<file path="config.mk">
export PLATFORM = asap7
export DESIGN_NAME = sky130_ef_ip__rc_osc_clkdiv
export DESIGN_NICKNAME = d
export VERILOG_FILES = /design/src/rtl/sky130_ef_ip__rc_osc_clkdiv.sv
export SDC_FILE = /design/constraint.sdc
export NUM_CORES = 1
export LEC_CHECK = 0
export ABC_AREA = 1
export BUFFER_PORTS_ARGS = -buffer_cell BUFx2_ASAP7_75t_R
export CAP_MARGIN = 5
export CORE_MARGIN = 1
export CORE_UTILIZATION = 45
export CORNER = BC
export CTS_BUF_LIST = BUFx16f_ASAP7_75t_R
export CTS_CLUSTER_SIZE = 40
export DETAILED_ROUTE_END_ITERATION = 6
export MAX_ROUTING_LAYER = M5
export SYNTH_ARGS = -nofsm -noshare
export SYNTH_HDL_FRONTEND = slang
export SYNTH_SLANG_ARGS = --single-unit
</file>
<file path="constraint.sdc">
# times in ps, capacitances in fF
create_clock -name clk -period 515 [get_ports clk]
set_clock_uncertainty 10 [all_clocks]
set_input_delay 25.75 -clock clk [delete_from_list [all_inputs] [get_ports clk]]
set_output_delay 25.75 -clock clk [all_outputs]
set_load 0.5 [all_outputs]
</file>
<file path="src/rtl/sky130_ef_ip__rc_osc_clkdiv.sv">
// RC oscillator clock divider: settle, run, graceful stop.
// Glitch-free divided clock with deferred divisor update.
module sky130_ef_ip__rc_osc_clkdiv #(
   parameter int DIV_W      = 8,
   parameter int SETTLE_CYC = 16,
   parameter int DIV_RST    = 0,
   parameter int CNT_W      = 16
) (
   input  logic             clk,
   input  logic             rst_n,
   input  logic             ena,
   input  logic [DIV_W-1:0] div,
   input  logic             div_load,
   output logic             div_ack,
   output logic             dout,
   output logic             ready,
   output logic [CNT_W-1:0] edge_cnt
);

   typedef enum logic [1:0] {
      OFF    = 2'd0,
      SETTLE = 2'd1,
      RUN    = 2'd2,
      STOP   = 2'd3
   } state_t;

   localparam logic [15:0]      SETTLE_V = 16'(SETTLE_CYC);
   localparam logic [DIV_W-1:0] DIV_INIT = DIV_W'(DIV_RST);

   state_t             state, state_d;
   logic [15:0]        settle_cnt, settle_d;
   logic [DIV_W-1:0]   hc, hc_d;
   logic [DIV_W-1:0]   cur_div, cur_d;
   logic [DIV_W-1:0]   pend, pend_d;
   logic               pend_valid, pv_d;
   logic               dout_d, ready_d, ack_d;
   logic [CNT_W-1:0]   ecnt_d;
   logic               tgl;

   // Phase ends when the half-period counter reaches the divisor.
   assign tgl = (hc == cur_div);

   // State register: reset forces OFF with no phase completion.
   always_ff @(posedge clk or negedge rst_n) begin
      if (!rst_n) begin
         state <= OFF;
      end else begin
         state <= state_d;
      end
   end

   // Datapath and output registers.
   always_ff @(posedge clk or negedge rst_n) begin
      if (!rst_n) begin
         settle_cnt <= '0;
         hc         <= '0;
         cur_div    <= DIV_INIT;
         pend       <= '0;
         pend_valid <= 1'b0;
         dout       <= 1'b0;
         ready      <= 1'b0;
         div_ack    <= 1'b0;
         edge_cnt   <= '0;
      end else begin
         settle_cnt <= settle_d;
         hc         <= hc_d;
         cur_div    <= cur_d;
         pend       <= pend_d;
         pend_valid <= pv_d;
         dout       <= dout_d;
         ready      <= ready_d;
         div_ack    <= ack_d;
         edge_cnt   <= ecnt_d;
      end
   end

   // Next-state and next-value logic.
   always_comb begin
      state_d  = state;
      settle_d = settle_cnt;
      hc_d     = hc;
      dout_d   = dout;
      cur_d    = cur_div;
      pend_d   = pend;
      pv_d     = pend_valid;
      ack_d    = 1'b0;
      ecnt_d   = edge_cnt;
      unique case (state)
         OFF: begin
            hc_d     = '0;
            dout_d   = 1'b0;
            settle_d = '0;
            if (ena) begin
               state_d = SETTLE;
            end
         end
         SETTLE: begin
            if (!ena) begin
               state_d  = OFF;
               settle_d = '0;
            end else if (settle_cnt == SETTLE_V) begin
               state_d  = RUN;
               settle_d = '0;
            end else begin
               settle_d = settle_cnt + 16'd1;
            end
         end
         RUN, STOP: begin
            if (state == RUN && !ena && !dout) begin
               // Low phase may be cut short: output is already low.
               state_d = OFF;
               hc_d    = '0;
               dout_d  = 1'b0;
            end else begin
               if (tgl) begin
                  hc_d   = '0;
                  dout_d = !dout;
                  if (!dout) begin
                     ecnt_d = edge_cnt + CNT_W'(1);
                  end
                  // New divisor only at the falling edge, never mid-phase.
                  if (dout && pend_valid) begin
                     cur_d = pend;
                     pv_d  = 1'b0;
                     ack_d = 1'b1;
                  end
               end else begin
                  hc_d = hc + DIV_W'(1);
               end
               if (ena) begin
                  state_d = RUN;
               end else if (tgl) begin
                  state_d = OFF;
               end else begin
                  state_d = STOP;
               end
            end
         end
         default: begin
            state_d = OFF;
         end
      endcase
      // A load always wins over the clear from an application.
      if (div_load) begin
         pend_d = div;
         pv_d   = 1'b1;
      end
   end

   // ready mirrors the state being entered so it aligns with RUN.
   assign ready_d = (state_d == RUN);

endmodule
</file>
<file path="asap7_excerpts/config.mk">
# Some lines of asap7/config.mk
# The design's config.mk overrides what is set with ?=.
export DONT_USE_CELLS          = *x1p*_ASAP7* *xp*_ASAP7*
export DONT_USE_CELLS          += SDF* ICG*
export PLACE_DENSITY ?= 0.60
export MIN_ROUTING_LAYER       ?= M2
export MIN_CLK_ROUTING_LAYER   ?= M4
export MAX_ROUTING_LAYER       ?= M7
</file>
<file path="asap7_excerpts/tech.lef">
# Some lines of asap7/lef/asap7_tech_1x_201209.lef
LAYER M2
  TYPE ROUTING ;
  DIRECTION HORIZONTAL ;
  WIDTH 0.018 ;
  PITCH 0.045 0.036 ;
END M2
LAYER M3
  TYPE ROUTING ;
  DIRECTION VERTICAL ;
  PITCH 0.036 ;
  WIDTH 0.018 ;
END M3
LAYER M4
  TYPE ROUTING ;
  DIRECTION HORIZONTAL ;
  PITCH 0.048 ;
  WIDTH 0.024 ;
END M4
LAYER M5
  TYPE ROUTING ;
  DIRECTION VERTICAL ;
  PITCH 0.048 ;
  WIDTH 0.024 ;
END M5
LAYER M6
  TYPE ROUTING ;
  DIRECTION HORIZONTAL ;
  PITCH 0.064 ;
  WIDTH 0.032 ;
END M6
LAYER M7
  TYPE ROUTING ;
  DIRECTION VERTICAL ;
  PITCH 0.064 ;
  WIDTH 0.032 ;
  TYPE ROUTING ;
  DIRECTION VERTICAL ;
END M7
# Some lines of asap7/lef/asap7sc7p5t_28_R_1x_220121a.lef
SITE asap7sc7p5t
  CLASS CORE ;
  SIZE 0.054 BY 0.270 ;
END asap7sc7p5t
</file>
<file path="asap7_excerpts/setRC.tcl">
# Some lines of asap7/setRC.tcl
# Resistance in kohm and capacitance in fF, per um of wire. Final timing uses extracted values instead.
set_layer_rc -layer M2 -resistance 4.62311E-02 -capacitance 1.84542E-01
set_layer_rc -layer M3 -resistance 3.63251E-02 -capacitance 1.53955E-01
set_layer_rc -layer M4 -resistance 2.03083E-02 -capacitance 1.89434E-01
set_layer_rc -layer M5 -resistance 1.93005E-02 -capacitance 1.71593E-01
set_layer_rc -layer M6 -resistance 1.18619E-02 -capacitance 1.76146E-01
set_layer_rc -layer M7 -resistance 1.25311E-02 -capacitance 1.47030E-01
set_wire_rc -signal -resistance 3.23151E-02 -capacitance 1.73323E-01
set_wire_rc -clock -resistance 5.13971E-02 -capacitance 1.44549E-01
</file>
<file path="asap7_excerpts/cells.lib">
/* Excerpt of the cell library that the flow read, with its values unchanged. It holds, for a
   selection of cell families, the type with the most instances after synthesis of run 1. Some cells
   of the worst setup path after synthesis of run 1 are included. Some of that path's arcs have
   their delay table, with only the index points near the path's slews and loads. The other tables
   are samples, cut to their first index points. Units and nominal conditions, the same in each
   file, are given once. Other cells, attributes and tables are omitted. */
/* asap7/lib/NLDM/asap7sc7p5t_INVBUF_RVT_FF_nldm_220122.lib.gz */
library (asap7sc7p5t_INVBUF_RVT_FF_nldm_211120) {
  delay_model : table_lookup;
  capacitive_load_unit (1,ff);
  leakage_power_unit : "1pW";
  time_unit : "1ps";
  voltage_unit : "1V";
  nom_temperature : 0;
  nom_voltage : 0.77;
  operating_conditions (PVT_0P77V_0C) {
    process : 1;
    temperature : 0;
    voltage : 0.77;
  }
  cell (INVx1_ASAP7_75t_R) {
    area : 0.04374;
    leakage_power () {
      value : 32.6162;
    }
    pin (Y) {
      direction : output;
      function : "!A";
    }
    pin (A) {
      direction : input;
      capacitance : 0.683716;
    }
  }
}
/* asap7/lib/NLDM/asap7sc7p5t_SIMPLE_RVT_FF_nldm_211120.lib.gz */
library (asap7sc7p5t_SIMPLE_RVT_FF_nldm_250407) {
  lu_table_template (delay_template_7x7) {
    variable_1 : input_net_transition;
    variable_2 : total_output_net_capacitance;
  }
  power_lut_template (power_template_7x7) {
    variable_1 : input_transition_time;
    variable_2 : total_output_net_capacitance;
  }
  cell (NAND2x1_ASAP7_75t_R) {
    area : 0.08748;
    cell_leakage_power : 73.0228;
    leakage_power () {
      value : 73.0228;
    }
    pin (Y) {
      direction : output;
      function : "(!A) + (!B)";
    }
    pin (A) {
      direction : input;
      capacitance : 1.07898;
    }
    pin (B) {
      direction : input;
      capacitance : 1.08055;
    }
  }
  cell (NAND2x2_ASAP7_75t_R) {
    area : 0.1458;
    pin (Y) {
      direction : output;
      function : "(!A) + (!B)";
      timing () {
        related_pin : "B";
        timing_sense : negative_unate;
        timing_type : combinational;
        cell_rise (delay_template_7x7) {
          index_1 ("20, 40");
          index_2 ("2.88, 5.76");
          values ( \
            "12.9648, 17.418", \
            "17.103, 22.9483" \
          );
        }
      }
    }
    pin (A) {
      direction : input;
      capacitance : 2.09909;
    }
    pin (B) {
      direction : input;
      capacitance : 2.22176;
    }
  }
  cell (NOR2x1_ASAP7_75t_R) {
    area : 0.08748;
    cell_leakage_power : 45.8729;
    leakage_power () {
      value : 45.8729;
    }
    pin (Y) {
      direction : output;
      function : "(!A * !B)";
      internal_power () {
        related_pin : "B";
        rise_power (power_template_7x7) {
          index_1 ("5, 10");
          index_2 ("0.72, 1.44");
          values ( \
            "0.582777, 0.596245", \
            "0.567803, 0.578972" \
          );
        }
      }
    }
    pin (A) {
      direction : input;
      capacitance : 1.08944;
    }
    pin (B) {
      direction : input;
      capacitance : 1.10419;
    }
  }
  cell (NOR3x1_ASAP7_75t_R) {
    area : 0.16038;
    pin (Y) {
      direction : output;
      function : "(!A * !B * !C)";
      timing () {
        related_pin : "B";
        timing_sense : negative_unate;
        timing_type : combinational;
        cell_fall (delay_template_7x7) {
          index_1 ("10, 20, 40");
          index_2 ("2.88, 5.76, 11.52");
          values ( \
            "15.1826, 22.0241, 35.4982", \
            "18.2707, 25.1415, 38.6709", \
            "23.5015, 31.4062, 45.0915" \
          );
        }
      }
    }
    pin (A) {
      direction : input;
      capacitance : 1.43523;
    }
    pin (B) {
      direction : input;
      capacitance : 1.39649;
    }
    pin (C) {
      direction : input;
      capacitance : 1.3572;
    }
  }
  cell (XOR2x2_ASAP7_75t_R) {
    area : 0.16038;
    cell_leakage_power : 157.72;
    leakage_power () {
      value : 157.72;
    }
    pin (Y) {
      direction : output;
      function : "(A * !B) + (!A * B)";
      timing () {
        related_pin : "A";
        timing_sense : non_unate;
        timing_type : combinational;
        cell_rise (delay_template_7x7) {
          index_1 ("20, 40");
          index_2 ("1.44, 2.88");
          values ( \
            "27.5547, 30.1879", \
            "31.3886, 34.001" \
          );
        }
      }
    }
    pin (A) {
      direction : input;
      capacitance : 0.995826;
    }
    pin (B) {
      direction : input;
      capacitance : 1.08174;
    }
  }
}
/* asap7/lib/NLDM/asap7sc7p5t_SEQ_RVT_FF_nldm_220123.lib */
library (asap7sc7p5t_SEQ_RVT_FF_nldm_220123) {
  lu_table_template (delay_template_7x7) {
    variable_1 : input_net_transition;
    variable_2 : total_output_net_capacitance;
  }
  power_lut_template (passive_power_template_7x1) {
    variable_1 : input_transition_time;
  }
  cell (DFFASRHQNx1_ASAP7_75t_R) {
    area : 0.37908;
    leakage_power () {
      value : 190.671;
    }
    pin (QN) {
      direction : output;
      function : "IQN";
      timing () {
        related_pin : "CLK";
        timing_sense : non_unate;
        timing_type : rising_edge;
        cell_rise (delay_template_7x7) {
          index_1 ("5, 10");
          index_2 ("2.88, 5.76, 11.52");
          values ( \
            "46.3054, 55.9834, 72.4464", \
            "47.8334, 57.5094, 74.0094" \
          );
        }
      }
    }
    pin (CLK) {
      direction : input;
      capacitance : 0.503152;
      internal_power () {
        when : "(!D * !RESETN * !SETN * !QN)";
        rise_power (passive_power_template_7x1) {
          index_1 ("5, 10");
          values ( \
            "0.3345, 0.32966" \
          );
        }
      }
    }
    pin (D) {
      direction : input;
      capacitance : 0.623429;
    }
    pin (RESETN) {
      direction : input;
      capacitance : 0.802909;
    }
    pin (SETN) {
      direction : input;
      capacitance : 1.16446;
    }
    ff (IQN,IQNN) {
      clear : "!SETN";
      clocked_on : "CLK";
      next_state : "!D";
      preset : "!RESETN";
    }
  }
}
</file>
# ---- Use of the excerpt's cells after synthesis of run 1
# cell_type count area_um2
set synth_cells_by_type {}
lappend synth_cells_by_type {DFFASRHQNx1 62 23.503}
lappend synth_cells_by_type {INVx1 50 2.187}
lappend synth_cells_by_type {NOR2x1 49 4.287}
lappend synth_cells_by_type {NAND2x1 37 3.237}
lappend synth_cells_by_type {XOR2x2 22 3.528}
lappend synth_cells_by_type {NOR3x1 8 1.283}
lappend synth_cells_by_type {NAND2x2 5 0.729}
lappend synth_cells_by_type {{types not in the excerpt (23)} 125 14.157}
lappend synth_cells_by_type {total 358 52.911}

# ---- Worst setup path after synthesis of run 1, arc by arc
# No wires, ideal clock.
dict set report synth_launch {
  path_type {flip-flop to flip-flop}
  launch_clock_arrival_ps 0.0
}
# cell_type pins edge_in_out input_slew_ps load_fF cell_delay_ps
set synth_path_arcs {}
lappend synth_path_arcs {DFFASRHQNx1 CLK->QN rise->rise 0.0 3.92 48.3}
lappend synth_path_arcs {NOR2x1 B->Y rise->fall 33.4 3.27 19.6}
lappend synth_path_arcs {NAND2x2 B->Y fall->rise 23.7 4.56 16.5}
lappend synth_path_arcs {NOR3x1 B->Y rise->fall 19.9 4.80 22.8}
lappend synth_path_arcs {NAND3x1 A->Y fall->rise 32.5 3.75 24.3}
lappend synth_path_arcs {NOR2x1 A->Y rise->fall 33.7 2.23 18.2}
lappend synth_path_arcs {XOR2x2 A->Y fall->rise 20.9 0.62 26.2}
dict set report synth_path_end {
  arrival_time_ps 176.0
  required_ps 490.3
  setup_slack_ps 314.3
}

==> qor.yml, run 1 <==
global_routing:
  grt_first_pass_wirelength_um: 1400
  grt_max_degree: 63
  grt_overflow: 0
  grt_pass1_vias: 3043
  grt_use_total_pct: 8.75
clocking:
  clock-sinks: 62
  cts-resized-gates: 0
  cts_made_buffers: 9
  insertion_delay_ps: 37
  postCtsSetupBuffers: 0
  cts_tree: "done"
  path_clk_slew_ps: 8
  htreeDepth: 3
  cts_max_path_buffers: 2
  cts_root_buf: "BUFx16f"
synthesis:
  synth_area_um2: 52.9
  ys_seq_area_share_pct: 44.4
  syn_inst: 358
  avgSynthCellArea_um2: 0.148
  ys_warn_count: 1
  ys_ff_latch: 62
  synth_cell_types: 30
worst_setup_path:
  crit_arrival_ps: 262
  required_ps: 527
  startpoint_type: "register"
  crit_chain: "INVx2 -> NOR2x2 -> AND2x2 -> OAI21x1 -> NAND2x1 -> INVx2 -> NOR3x1"
  cp-end-kind: "register"
  worst-setup-path-type: "register to register"
  critPathMaxFanout: 13
  cp_slowest_stage_delay_ps: 79
  crit_path_top_delay_cell: "DFFASRHQNx1"
  cpMostUsedCell: "INVx2"
floorplan:
  die_w_um: 12.8
  die-area_um2: 165
  core_area_um2: 114
  io_pins: 31
  start_util_pct: 46.5
  die_height_um: 12.8
  row_count: 39
timing:
  fin_ws_ps: 264
  hold_ws_ps: 2.59
  slew_headroom_pct: 35.4
  period_share_pct: 48.7
  final.min_clock_period_ps: 251
  rsz0062_at_grt: "false"
  max_freq_mhz: 3990
  hold_violations: 0
  drv_slew: 0
  fin_setup_tns_ps: 0
  worstMarginPinSlew_ps: 207
  finalSetupViolCount: 0
flow_run:
  max_cap_violations: 0
pwr:
  power_density_nw_per_um2: 13100
  p_leak_uw: 0.0316
  ir_drop_uv: 4940
layout:
  drive_above_1_share_pct: 24.9
  multiInputGateArea_um2: 26.1
  nNetsFinal: 474
  final.fill_count: 623
  area_delta_synth_final_pct: 19.4
  layout.cells.non_filler: 544
  diodes: 0
  seq_area_um2: 23.5
drt:
  drtIter0Drc: 80
  viasPerCell: 5.80
  routedWlPerCell_um: 1.51
  drc: 0
  wl_m4_um: 46
  m2_length_um: 361
  finalWirelength_um: 820
  wl_m3_um: 388
  ant_nets: 0
  first_pass_iters: 3
  vias: 3155
placed_design:
  place_hpwl_um: 616
  io_buffers: 30
  preCtsSetupSlack_ps: 265
  placedCellCount: 520
  gp_congestion: 0.546
worst_hold_path:
  hp-class: "input pin to register"
outcome:
  status: "finished clean"
synthesized netlist by cell type, drive strengths merged:
cell type   n  area share (%)
DFFASRHQN  62              44
INV        54             4.6
NOR2       53             9.2
NAND2      42             7.5
XOR2       22             6.7
AOI21      19             4.2
AO21       16             2.6
AND3       12             2.0
OAI21      12             2.6
OA21       10             1.9
AND2        9             1.5
NOR3        9             3.0
XNOR2       9             2.8
BUF         7             1.5
NAND3       7             2.4
OR4         4            0.77
AND4        3            0.58
OAI22       3            0.83
AO32        1            0.22
AOI22       1            0.28
OR2         1            0.17
OR3         1            0.17
TIEHI       1           0.083
worst paths after layout:
| path | startpoint | end | slack, ps | cells after the start |
|---|---|---|---|---|
| max in group asynchronous | rst_n | edge_cnt[2] | 435 | 1 |
| hold reg to reg | pend_valid | pend_valid | 28 | 1 |
| hold / removal | div[4] | pend[4] | 3 | 3 |
| setup / recovery | state[1] | settle_cnt[6] | 264 | 7 |
| setup reg to reg | state[1] | settle_cnt[6] | 264 | 7 |
| min in group asynchronous | rst_n | pend[1] | 20 | 1 |
state kept, by name (all words and copies together) (netlist names):
name / count
cur_div: 8
div_ack: 1
dout: 1
edge_cnt: 16
hc: 8
pend: 8
pend_valid: 1
ready: 1
settle_cnt: 16
state: 2
cell usage in the layout, fill, tap and decap left out:
master and instances:
NOR2x1 49, INVx2 7, DFFASRHQNx1 62, NOR3x1 8
AO21x1 16, TIEHIx1 62, NAND3x1 6, OR3x1 1
XOR2x2 22, XNOR2x1 3, BUFx16f 9, BUFx2 39
INVx3 1, OR4x1 4, NAND2x1 37, OAI21x1 12
XNOR2x2 6, NOR3x2 1, AND3x1 12, AND4x1 3
NAND3x2 1, AOI22x1 1, INVx4 1, AND2x2 9
OAI22x1 3, NOR2x2 4, OR2x2 1, NAND2x2 5
OA21x2 10, AOI21x1 19, INVx1 51, AO32x1 1
metal layers:
| layer | up-vias | global-route usage, % | part of all wire [%] |
|---|---|---|---|
| M7 | - | - | 0 |
| M6 | 0 | - | 0 |
| M5 | 0 | 2.72 | 2.8 |
| M4 | 24 | 1.98 | 5.6 |
| M3 | 101 | 12.7 | 47 |
| M2 | 1766 | 15.7 | 44 |
| M1 | 1264 | - | - |
power by group:
group | total, uW | internal, uW | switching, uW
Combinational | 328 | 147 | 181
Clock | 247 | 162 | 85.0
Sequential | 252 | 197 | 54.7
Total | 827 | 507 | 321
cells by family (layout without fill, tap and decap cells):
| group | count (synthesis) | after routing | share of synthesized area (%) |
|---|---|---|---|
| buffers and inverters | 61 | 108 | 6.09 |
| flip-flops | 62 | 62 | 44.4 |
| AO/OA/AOI/OAI | 62 | 62 | 12.7 |
| AND/OR/NAND/NOR | 141 | 141 | 27.2 |
| XOR/XNOR | 31 | 31 | 9.48 |
| other | 1 | 62 | 0.0827 |
timing repair:
action,4_1_cts,5_1_grt
hold buffers,9,0
endpoints found under the hold margin,9,0
setup endpoints to repair,0,0
worst max-delay path, delay by kind of cell (launching register included):
kind	cells	cell delay, ps
simple gates	4	81
flops	1	79
buf+inv	2	45
compound gates	1	18
per-stage QoR:
step / util, % / total power [uW] / cell area, um2
final: 55.5 / 827 / 63.2
after detailed placement: 52.1 / 584 / 59.2
after floorplan: - / 548 / 55.6
after CTS: 55.5 / 835 / 63.2
after global placement: 52.1 / 581 / 59.2
after global routing: 55.5 / 859 / 63.2
area by class of cell:
class,count,share of cell area (%)
multi-input cells,234,41.4
clock inverters,6,0.600
inverters,54,3.83
flip-flops and latches,62,37.2
clock buffers,9,4.57
repair buffers,39,4.50
tie cells,62,4.29
well taps,78,3.60
Note: power is estimated with default switching activity, not from simulation.
==> run 2, diff against run 1 <==
Settings changed: ABC_AREA 1 to 0.
Clock period 515 ps to 246 ps, I/O delays scaled along.
==> run 2 against run 1 <==
Area after synthesis decreased by 14%; via count decreased by 5.0%; power increased by 69%; sequential cell count unchanged; synthesized cell count decreased by 21%; critical endpoint is now edge_cnt[7]; maximum frequency increased by 5.5%; count of clock-buffer cells in the layout unchanged; wire length decreased by 5.1%; setup slack got worse by 260 ps.
==> qor.yml, run 2 <==
worst_setup_path:
  reg2reg_depth: 5  # -2
  required_ps: 256  # -271 ps
  critPathMaxFanout: 14  # +1
  worstSetupStartpoint: "hc[4]"
  reg2reg_slack_ps: 8  # -256 ps
  worst-setup-path-type: "register to register"
  crit_arrival_ps: 247  # -15 ps
  crit_path_end: "edge_cnt[7]"
  r2r_start: "hc[4]"
  rr_endpoint: "edge_cnt[7]"
  cp-end-kind: "register"
  startpoint_type: "register"
drt:
  viasPerCell: 6.04  # +4.2%
  vias: 2996  # -5.0%
  finalWirelength_um: 778  # -5.1%
  m2_length_um: 329  # -8.9%
  wl_m4_um: 43  # -6.5%
  drtIter0Drc: 81  # +1.3%
  drc: 0  # unchanged
  routedWlPerCell_um: 1.57  # +4.1%
  ant_nets: 0  # unchanged
  wl_m3_um: 380  # -2.1%
  first_pass_iters: 2  # -1
synthesis:
  ys_seq_area_share_pct: 51.6  # +7.1 points
  synth_cell_types: 35  # +17%
  synth_area_um2: 45.6  # -14%
  synthAdderAreaFrac_pct: 0  # unchanged
  synth_ff_type: "DFFASRHQNx1"
  async_reset_ff_share_pct: 100  # unchanged
  synth_common_cells: "DFFASRHQNx1 (62), INVx1 (27), AND2x2 (19), AO21x1 (18)"
  yosysMostFrequentCell: "DFFASRHQNx1"
  avgSynthCellArea_um2: 0.161  # +9.0%
  yosys.area_share.simple_pct: 22.9  # -4.3 points
  syn_inst: 283  # -21%
  synthTopCellsByArea: "DFFASRHQNx1 (52%), XNOR2x2 (5.6%), AND2x2 (3.6%), AO21x1 (3.5%), AND3x1 (3.1%)"
  ys_warn_count: 1  # unchanged
  synth_top_cell_by_area: "DFFASRHQNx1"
  ys_ff_latch: 62  # unchanged
  synth_compound_area_share_pct: 9.92  # -2.8 points
  synth_top_area_share_pct: 51.6  # +7.1 points
  synth_xor_area_share_pct: 10.8  # +1.3 points
  synth_comb_area_leader: "simple AND/OR/NAND/NOR gates"
pwr:
  p_int_uw: 939  # +85%
  finalPower_uw: 1400  # +69%
  p_leak_uw: 0.0303  # -4.1%
  power_density_nw_per_um2: 24000  # +83%
  seqPwrFrac_pct: 32.2  # +1.7 points
  pwr-share-clk_pct: 37.0  # +7.1 points
  ir_drop_uv: 7880  # +60%
  switching_power_uw: 462  # +44%
  pwr-share-comb_pct: 30.8  # -8.8 points
  switching_share_pct: 33.0  # -5.8 points
layout:
  drive_above_1_share_pct: 35.1  # +10 points
  final.fill_count: 526  # -16%
  reg_top3: "edge_cnt (16), settle_cnt (16)"
  fin_util_pct: 60.1  # +4.5 points
  nNetsFinal: 431  # -9.1%
  diodes: 0  # unchanged
  layout_common_cells: "DFFASRHQNx1 (62), TIEHIx1 (62), BUFx2 (61), INVx1 (29), AND2x2 (19)"
  seq_area_um2: 23.5  # unchanged
  area_delta_synth_final_pct: 28.0
  multiInputGateArea_um2: 19.9  # -24%
clocking:
  path_clk_slew_ps: 9  # about the same
  cts_made_buffers: 9  # unchanged
  cts-resized-gates: 0  # unchanged
  htreeDepth: 3  # unchanged
  clock-sinks: 62  # unchanged
  cts_tree: "done"
  insertion_delay_ps: 38  # about the same
  cts_max_path_buffers: 2  # unchanged
  cts_root_buf: "BUFx16f"
global_routing:
  grt_use_total_pct: 8.95  # +0.20 points
  use_m2_pct: 16.1  # +0.42 points
  grt_pass1_vias: 2771  # -8.9%
  grt_max_degree: 34  # -46%
  top_usage_layer: "M2"
  m3_usage_pct: 13.3  # +0.62 points
  grt_first_pass_wirelength_um: 1310  # -6.7%
  grt_overflow: 0  # unchanged
  m4_usage_pct: 1.82  # -0.16 points
timing:
  hold_violations: 0  # unchanged
  final.min_clock_period_ps: 238  # -13.0 ps
  rsz0062_at_grt: "false"
  max_freq_mhz: 4210  # +5.5%
  finalSetupViolCount: 0  # unchanged
  worstMarginPinSlew_ps: 70.0  # -137 ps
  slew_headroom_pct: 78.1  # +43 points
  fin_setup_tns_ps: 0  # unchanged
  period_share_pct: 96.6  # +48 points
  drv_slew: 0  # unchanged
placed_design:
  place_hpwl_um: 546  # -11%
  io_buffers: 30  # unchanged
  gp_congestion: 0.576  # +5.5%
floorplan:
  io_pins: 31  # unchanged
  start_util_pct: 46.9  # +0.41 points
  die-area_um2: 146  # -12%
  row_count: 36  # -7.7%
  die_height_um: 12.1  # -6.1%
  die_w_um: 12.1  # -6.1%
  core_area_um2: 97.1  # -15%
outcome:
  status: "finished clean"
worst_hold_path:
  hp-class: "input pin to asynchronous set/reset pin"
flow_run:
  max_cap_violations: 0  # unchanged
[run 2: changes by cell type after synthesis, sizes merged, moves of 14 or more]
cell   previous run  this run
NOR2             53        14
NAND2            42        14
OR3               1        15
XOR2             22         6
XNOR2             9        24
INV              54        30
[run 2: per-stage QoR]
stage	area [um2]	instances	hold WS, ps	setup WS, ps
global placement	52.8	449	16.1	16.9
floorplan	48.2	344	-14.6	13.2
global route	58.3	496	6.05	3.93
detailed placement	52.8	449	16.3	14.5
CTS	58.0	491	0.773	10.1
finish	58.3	496	5.78	8.34
[run 2: power by group through the flow]
stage	Sequential [uW]	Clock, uW	Combinational (uW)
global route	456	534	456
finish	451	518	432
CTS	452	522	433
floorplan	446	0	353
global placement	456	0	419
detailed placement	457	0	422
[run 2: logic make-up (layout without fill, tap and decap cells)]
logic type	Yosys count	count (layout)
xor+xnor	30	30
buf+inv	38	118
compound gates	43	43
flops	62	62
other cells	1	62
simple gates	109	109
[run 2: metal layers]
layer	vias to the layer above	share of wire, %
M5	0	3.1
M1	1148	-
M7	-	0
M4	28	5.5
M2	1712	42
M3	108	49
M6	0	0
[run 2: worst min-delay path by stage]
stage               startpoint       endpoint  slack [ps]  depth (start not counted)
finish                   rst_n  settle_cnt[0]           6                          4
floorplan                rst_n     cur_div[0]         -15                          0
CTS                     div[4]        pend[4]         0.8                          4
detailed placement      div[3]        pend[3]          16                          2
global placement        div[3]        pend[3]          16                          2
global route             rst_n  settle_cnt[0]           6                          4
[run 2: area by class of cell]
class	count	area share (%)
clock buffers	9	4.95
tie cells	62	4.65
flip-flops and latches	62	40.3
inverters	30	2.35
repair buffers	72	9.37
multi-input cells	182	34.1
clock inverters	7	0.700
well taps	72	3.60
[run 2: critical path, stage by stage, from the launching register on]
cell,delay [ps]
DFFASRHQNx1,54
XNOR2x2,28
NAND2x1,7
OR5x2,55
OR3x4,41
XNOR2x2,21
[run 2: repair_timing]
action,CTS,global route
setup buffers,0,0
endpoints found under the hold margin,41,5
hold buffers,26,5
==> run 3, diff against run 2 <==
Settings changed: CORE_ASPECT_RATIO from default to 0.75, CORE_MARGIN 1 to 0.5, CTS_CLUSTER_SIZE 40 to 10.
==> run 3 against run 2 <==
The run now ends with negative hold slack unresolved; first-iteration DRC count is 22% lower; utilization is 2.0 points lower; die area is 16% lower; setup slack better by 6.4 ps; critical path type unchanged; largest power group unchanged; highest routed layer unchanged.
==> qor.yml, run 3 (synthesis results as in run 2) <==
outcome:
  status: "finished with violations"
  violations: "negative hold slack"
placed_design:
  place_hpwl_um: 521  # -4.6%
  gp_congestion: 0.564  # -2.0%
  io_buffers: 30  # unchanged
  preCtsSetupSlack_ps: 18.3  # +3.76 ps
worst_setup_path:
  critPathTopFamily: "simple AND/OR/NAND/NOR gates"
  cp_num_buf_inv: 0  # unchanged
  cp_slowest_stage_delay_ps: 57  # about the same
  crit_path_top_delay_cell: "OR5x2"
  critPathMaxFanout: 14  # unchanged
  r2r_start: "hc[6]"
  startpoint_type: "register"
  cpMostUsedCell: "XNOR2x2"
  crit_arrival_ps: 242  # -5 ps
  worst-setup-path-type: "register to register"
  worstSetupStartpoint: "hc[6]"
  crit_chain: "XNOR2x2 -> NAND3x1 -> OR5x2 -> OR3x4 -> XNOR2x2"
  required_ps: 257  # about the same
  cp-end-kind: "register"
worst_hold_path:
  hp-class: "input pin to asynchronous set/reset pin"
drt:
  vias: 2987  # -0.30%
  first_pass_iters: 4  # +2
  finalWirelength_um: 730  # -6.2%
  routedWlPerCell_um: 1.50  # -4.2%
  viasPerCell: 6.15  # +1.8%
  drc: 0  # unchanged
  ant_nets: 0  # unchanged
  drtIter0Drc: 63  # -22%
layout:
  nNetsFinal: 429  # -0.46%
  area_delta_synth_final_pct: 27.2
  diodes: 0  # unchanged
  layout_common_cells: "DFFASRHQNx1 (62), TIEHIx1 (62), BUFx2 (58), INVx1 (28), AND2x2 (19)"
  reg_top3: "edge_cnt (16), settle_cnt (16)"
  fin_util_pct: 58.1  # -2.0 points
  drive_above_1_share_pct: 35.1  # -0.070 points
timing:
  slew_headroom_pct: 59.5  # -19 points
  fin_ws_ps: 14.8  # +6.42 ps
  worstMarginPinSlew_ps: 130  # +59.7 ps
  period_share_pct: 94.0  # -2.6 points
  drv_slew: 0  # unchanged
  finalSetupViolCount: 0  # unchanged
  final.min_clock_period_ps: 231  # -6.42 ps
  hold_ws_ps: -3.64  # -9.42 ps
  fin_setup_tns_ps: 0  # unchanged
  rsz0062_at_grt: "false"
  max_freq_mhz: 4320  # +2.8%
  hold_violations: 10  # +10
clocking:
  insertion_delay_ps: 36  # -3 ps
  cts_tree: "done"
  cts_root_buf: "BUFx16f"
  htreeDepth: 3  # unchanged
  postCtsSetupBuffers: 0  # unchanged
  cts_made_buffers: 9  # unchanged
  cts_max_path_buffers: 2  # unchanged
  path_clk_slew_ps: 8  # about the same
  clock-sinks: 62  # unchanged
floorplan:
  core_area_um2: 99.8  # +2.8%
  row_count: 32  # -11%
  io_pins: 31  # unchanged
  start_util_pct: 45.6  # -1.3 points
  die_w_um: 12.6  # +4.6%
  die-area_um2: 123  # -16%
  die_height_um: 9.72  # -19%
pwr:
  switching_power_uw: 461  # -0.11%
  p_leak_uw: 0.0303  # +0.23%
  finalPower_uw: 1400  # about the same
  switching_share_pct: 33.0  # about the same
  pwr-share-clk_pct: 37.0  # about the same
  ir_drop_uv: 8490  # +7.9%
  pwr-share-comb_pct: 31.1  # +0.3 points
  seqPwrFrac_pct: 31.9  # -0.3 points
  power_density_nw_per_um2: 24100  # +0.59%
  p_int_uw: 939  # about the same
global_routing:
  grt_pass1_vias: 2808  # +1.3%
  grt_use_total_pct: 10.4  # +1.5 points
  grt_overflow: 0  # unchanged
  grt_first_pass_wirelength_um: 1280  # -2.3%
  grt_max_degree: 37  # +8.8%
flow_run:
  max_cap_violations: 0  # unchanged
run 3: cell types whose count changed in the layout (fill, tap and decap cells not counted):
cell	delta
BUFx2	-3
BUFx3	+1
INVx1	-1
INVx2	+1
run 3: cell type report:
cell class / count / area, um2
fill: 568 / 41.9
inverter: 30 / 1.37
timing repair buffer: 70 / 5.34
multi-input combinational: 182 / 19.9
tap: 64 / 1.87
sequential: 62 / 23.5
tie: 62 / 2.71
clock inverter: 7 / 0.423
clock buffer: 9 / 2.89
run 3: path summary, 6_finish.rpt:
| path | end | slack [ps] | cells past startpoint |
|---|---|---|---|
| worst max-delay path | edge_cnt[4] | 15 | 5 |
| worst min-delay path | pend[1] | -4 | 2 |
| worst max register to register | edge_cnt[4] | 15 | 5 |
| worst min register to register | cur_div[4] | 31 | 1 |
| max in group asynchronous | hc[0] | 150 | 3 |
| min in group clk | ready | 9 | 5 |
run 3: power by group through the flow:
stage | Sequential (uW) | Clock [uW] | Combinational [uW]
2_1_floorplan | 446 | 0 | 353
3_3_place_gp | 452 | 0 | 422
3_5_place_dp | 452 | 0 | 423
4_1_cts | 448 | 524 | 435
5_1_grt | 452 | 535 | 456
6_report | 447 | 518 | 435
run 3: repair_timing:
action	CTS	global route
setup endpoints to repair	0	0
hold buffers	28	0
gates resized for setup	0	0
endpoints found under the hold margin	47	0
run 3: per-layer routing:
| metal | wire (um) | part of all wire, % | up-vias | global-route usage (%) |
|---|---|---|---|---|
| M1 | - | - | 1145 | - |
| M2 | 338 | 46 | 1705 | 20.7 |
| M3 | 325 | 45 | 113 | 13.5 |
| M4 | 46 | 6.3 | 24 | 3.06 |
| M5 | 19 | 2.6 | 0 | 2.59 |
| M6 | 0 | 0 | 0 | - |
| M7 | 0 | 0 | - | - |
run 3: stage by stage:
step	cells	cell area [um2]
2_1_floorplan	344	48.2
6_report	486	58.0
3_5_place_dp	442	52.6
4_1_cts	486	58.0
3_3_place_gp	442	52.6
5_1_grt	486	58.0
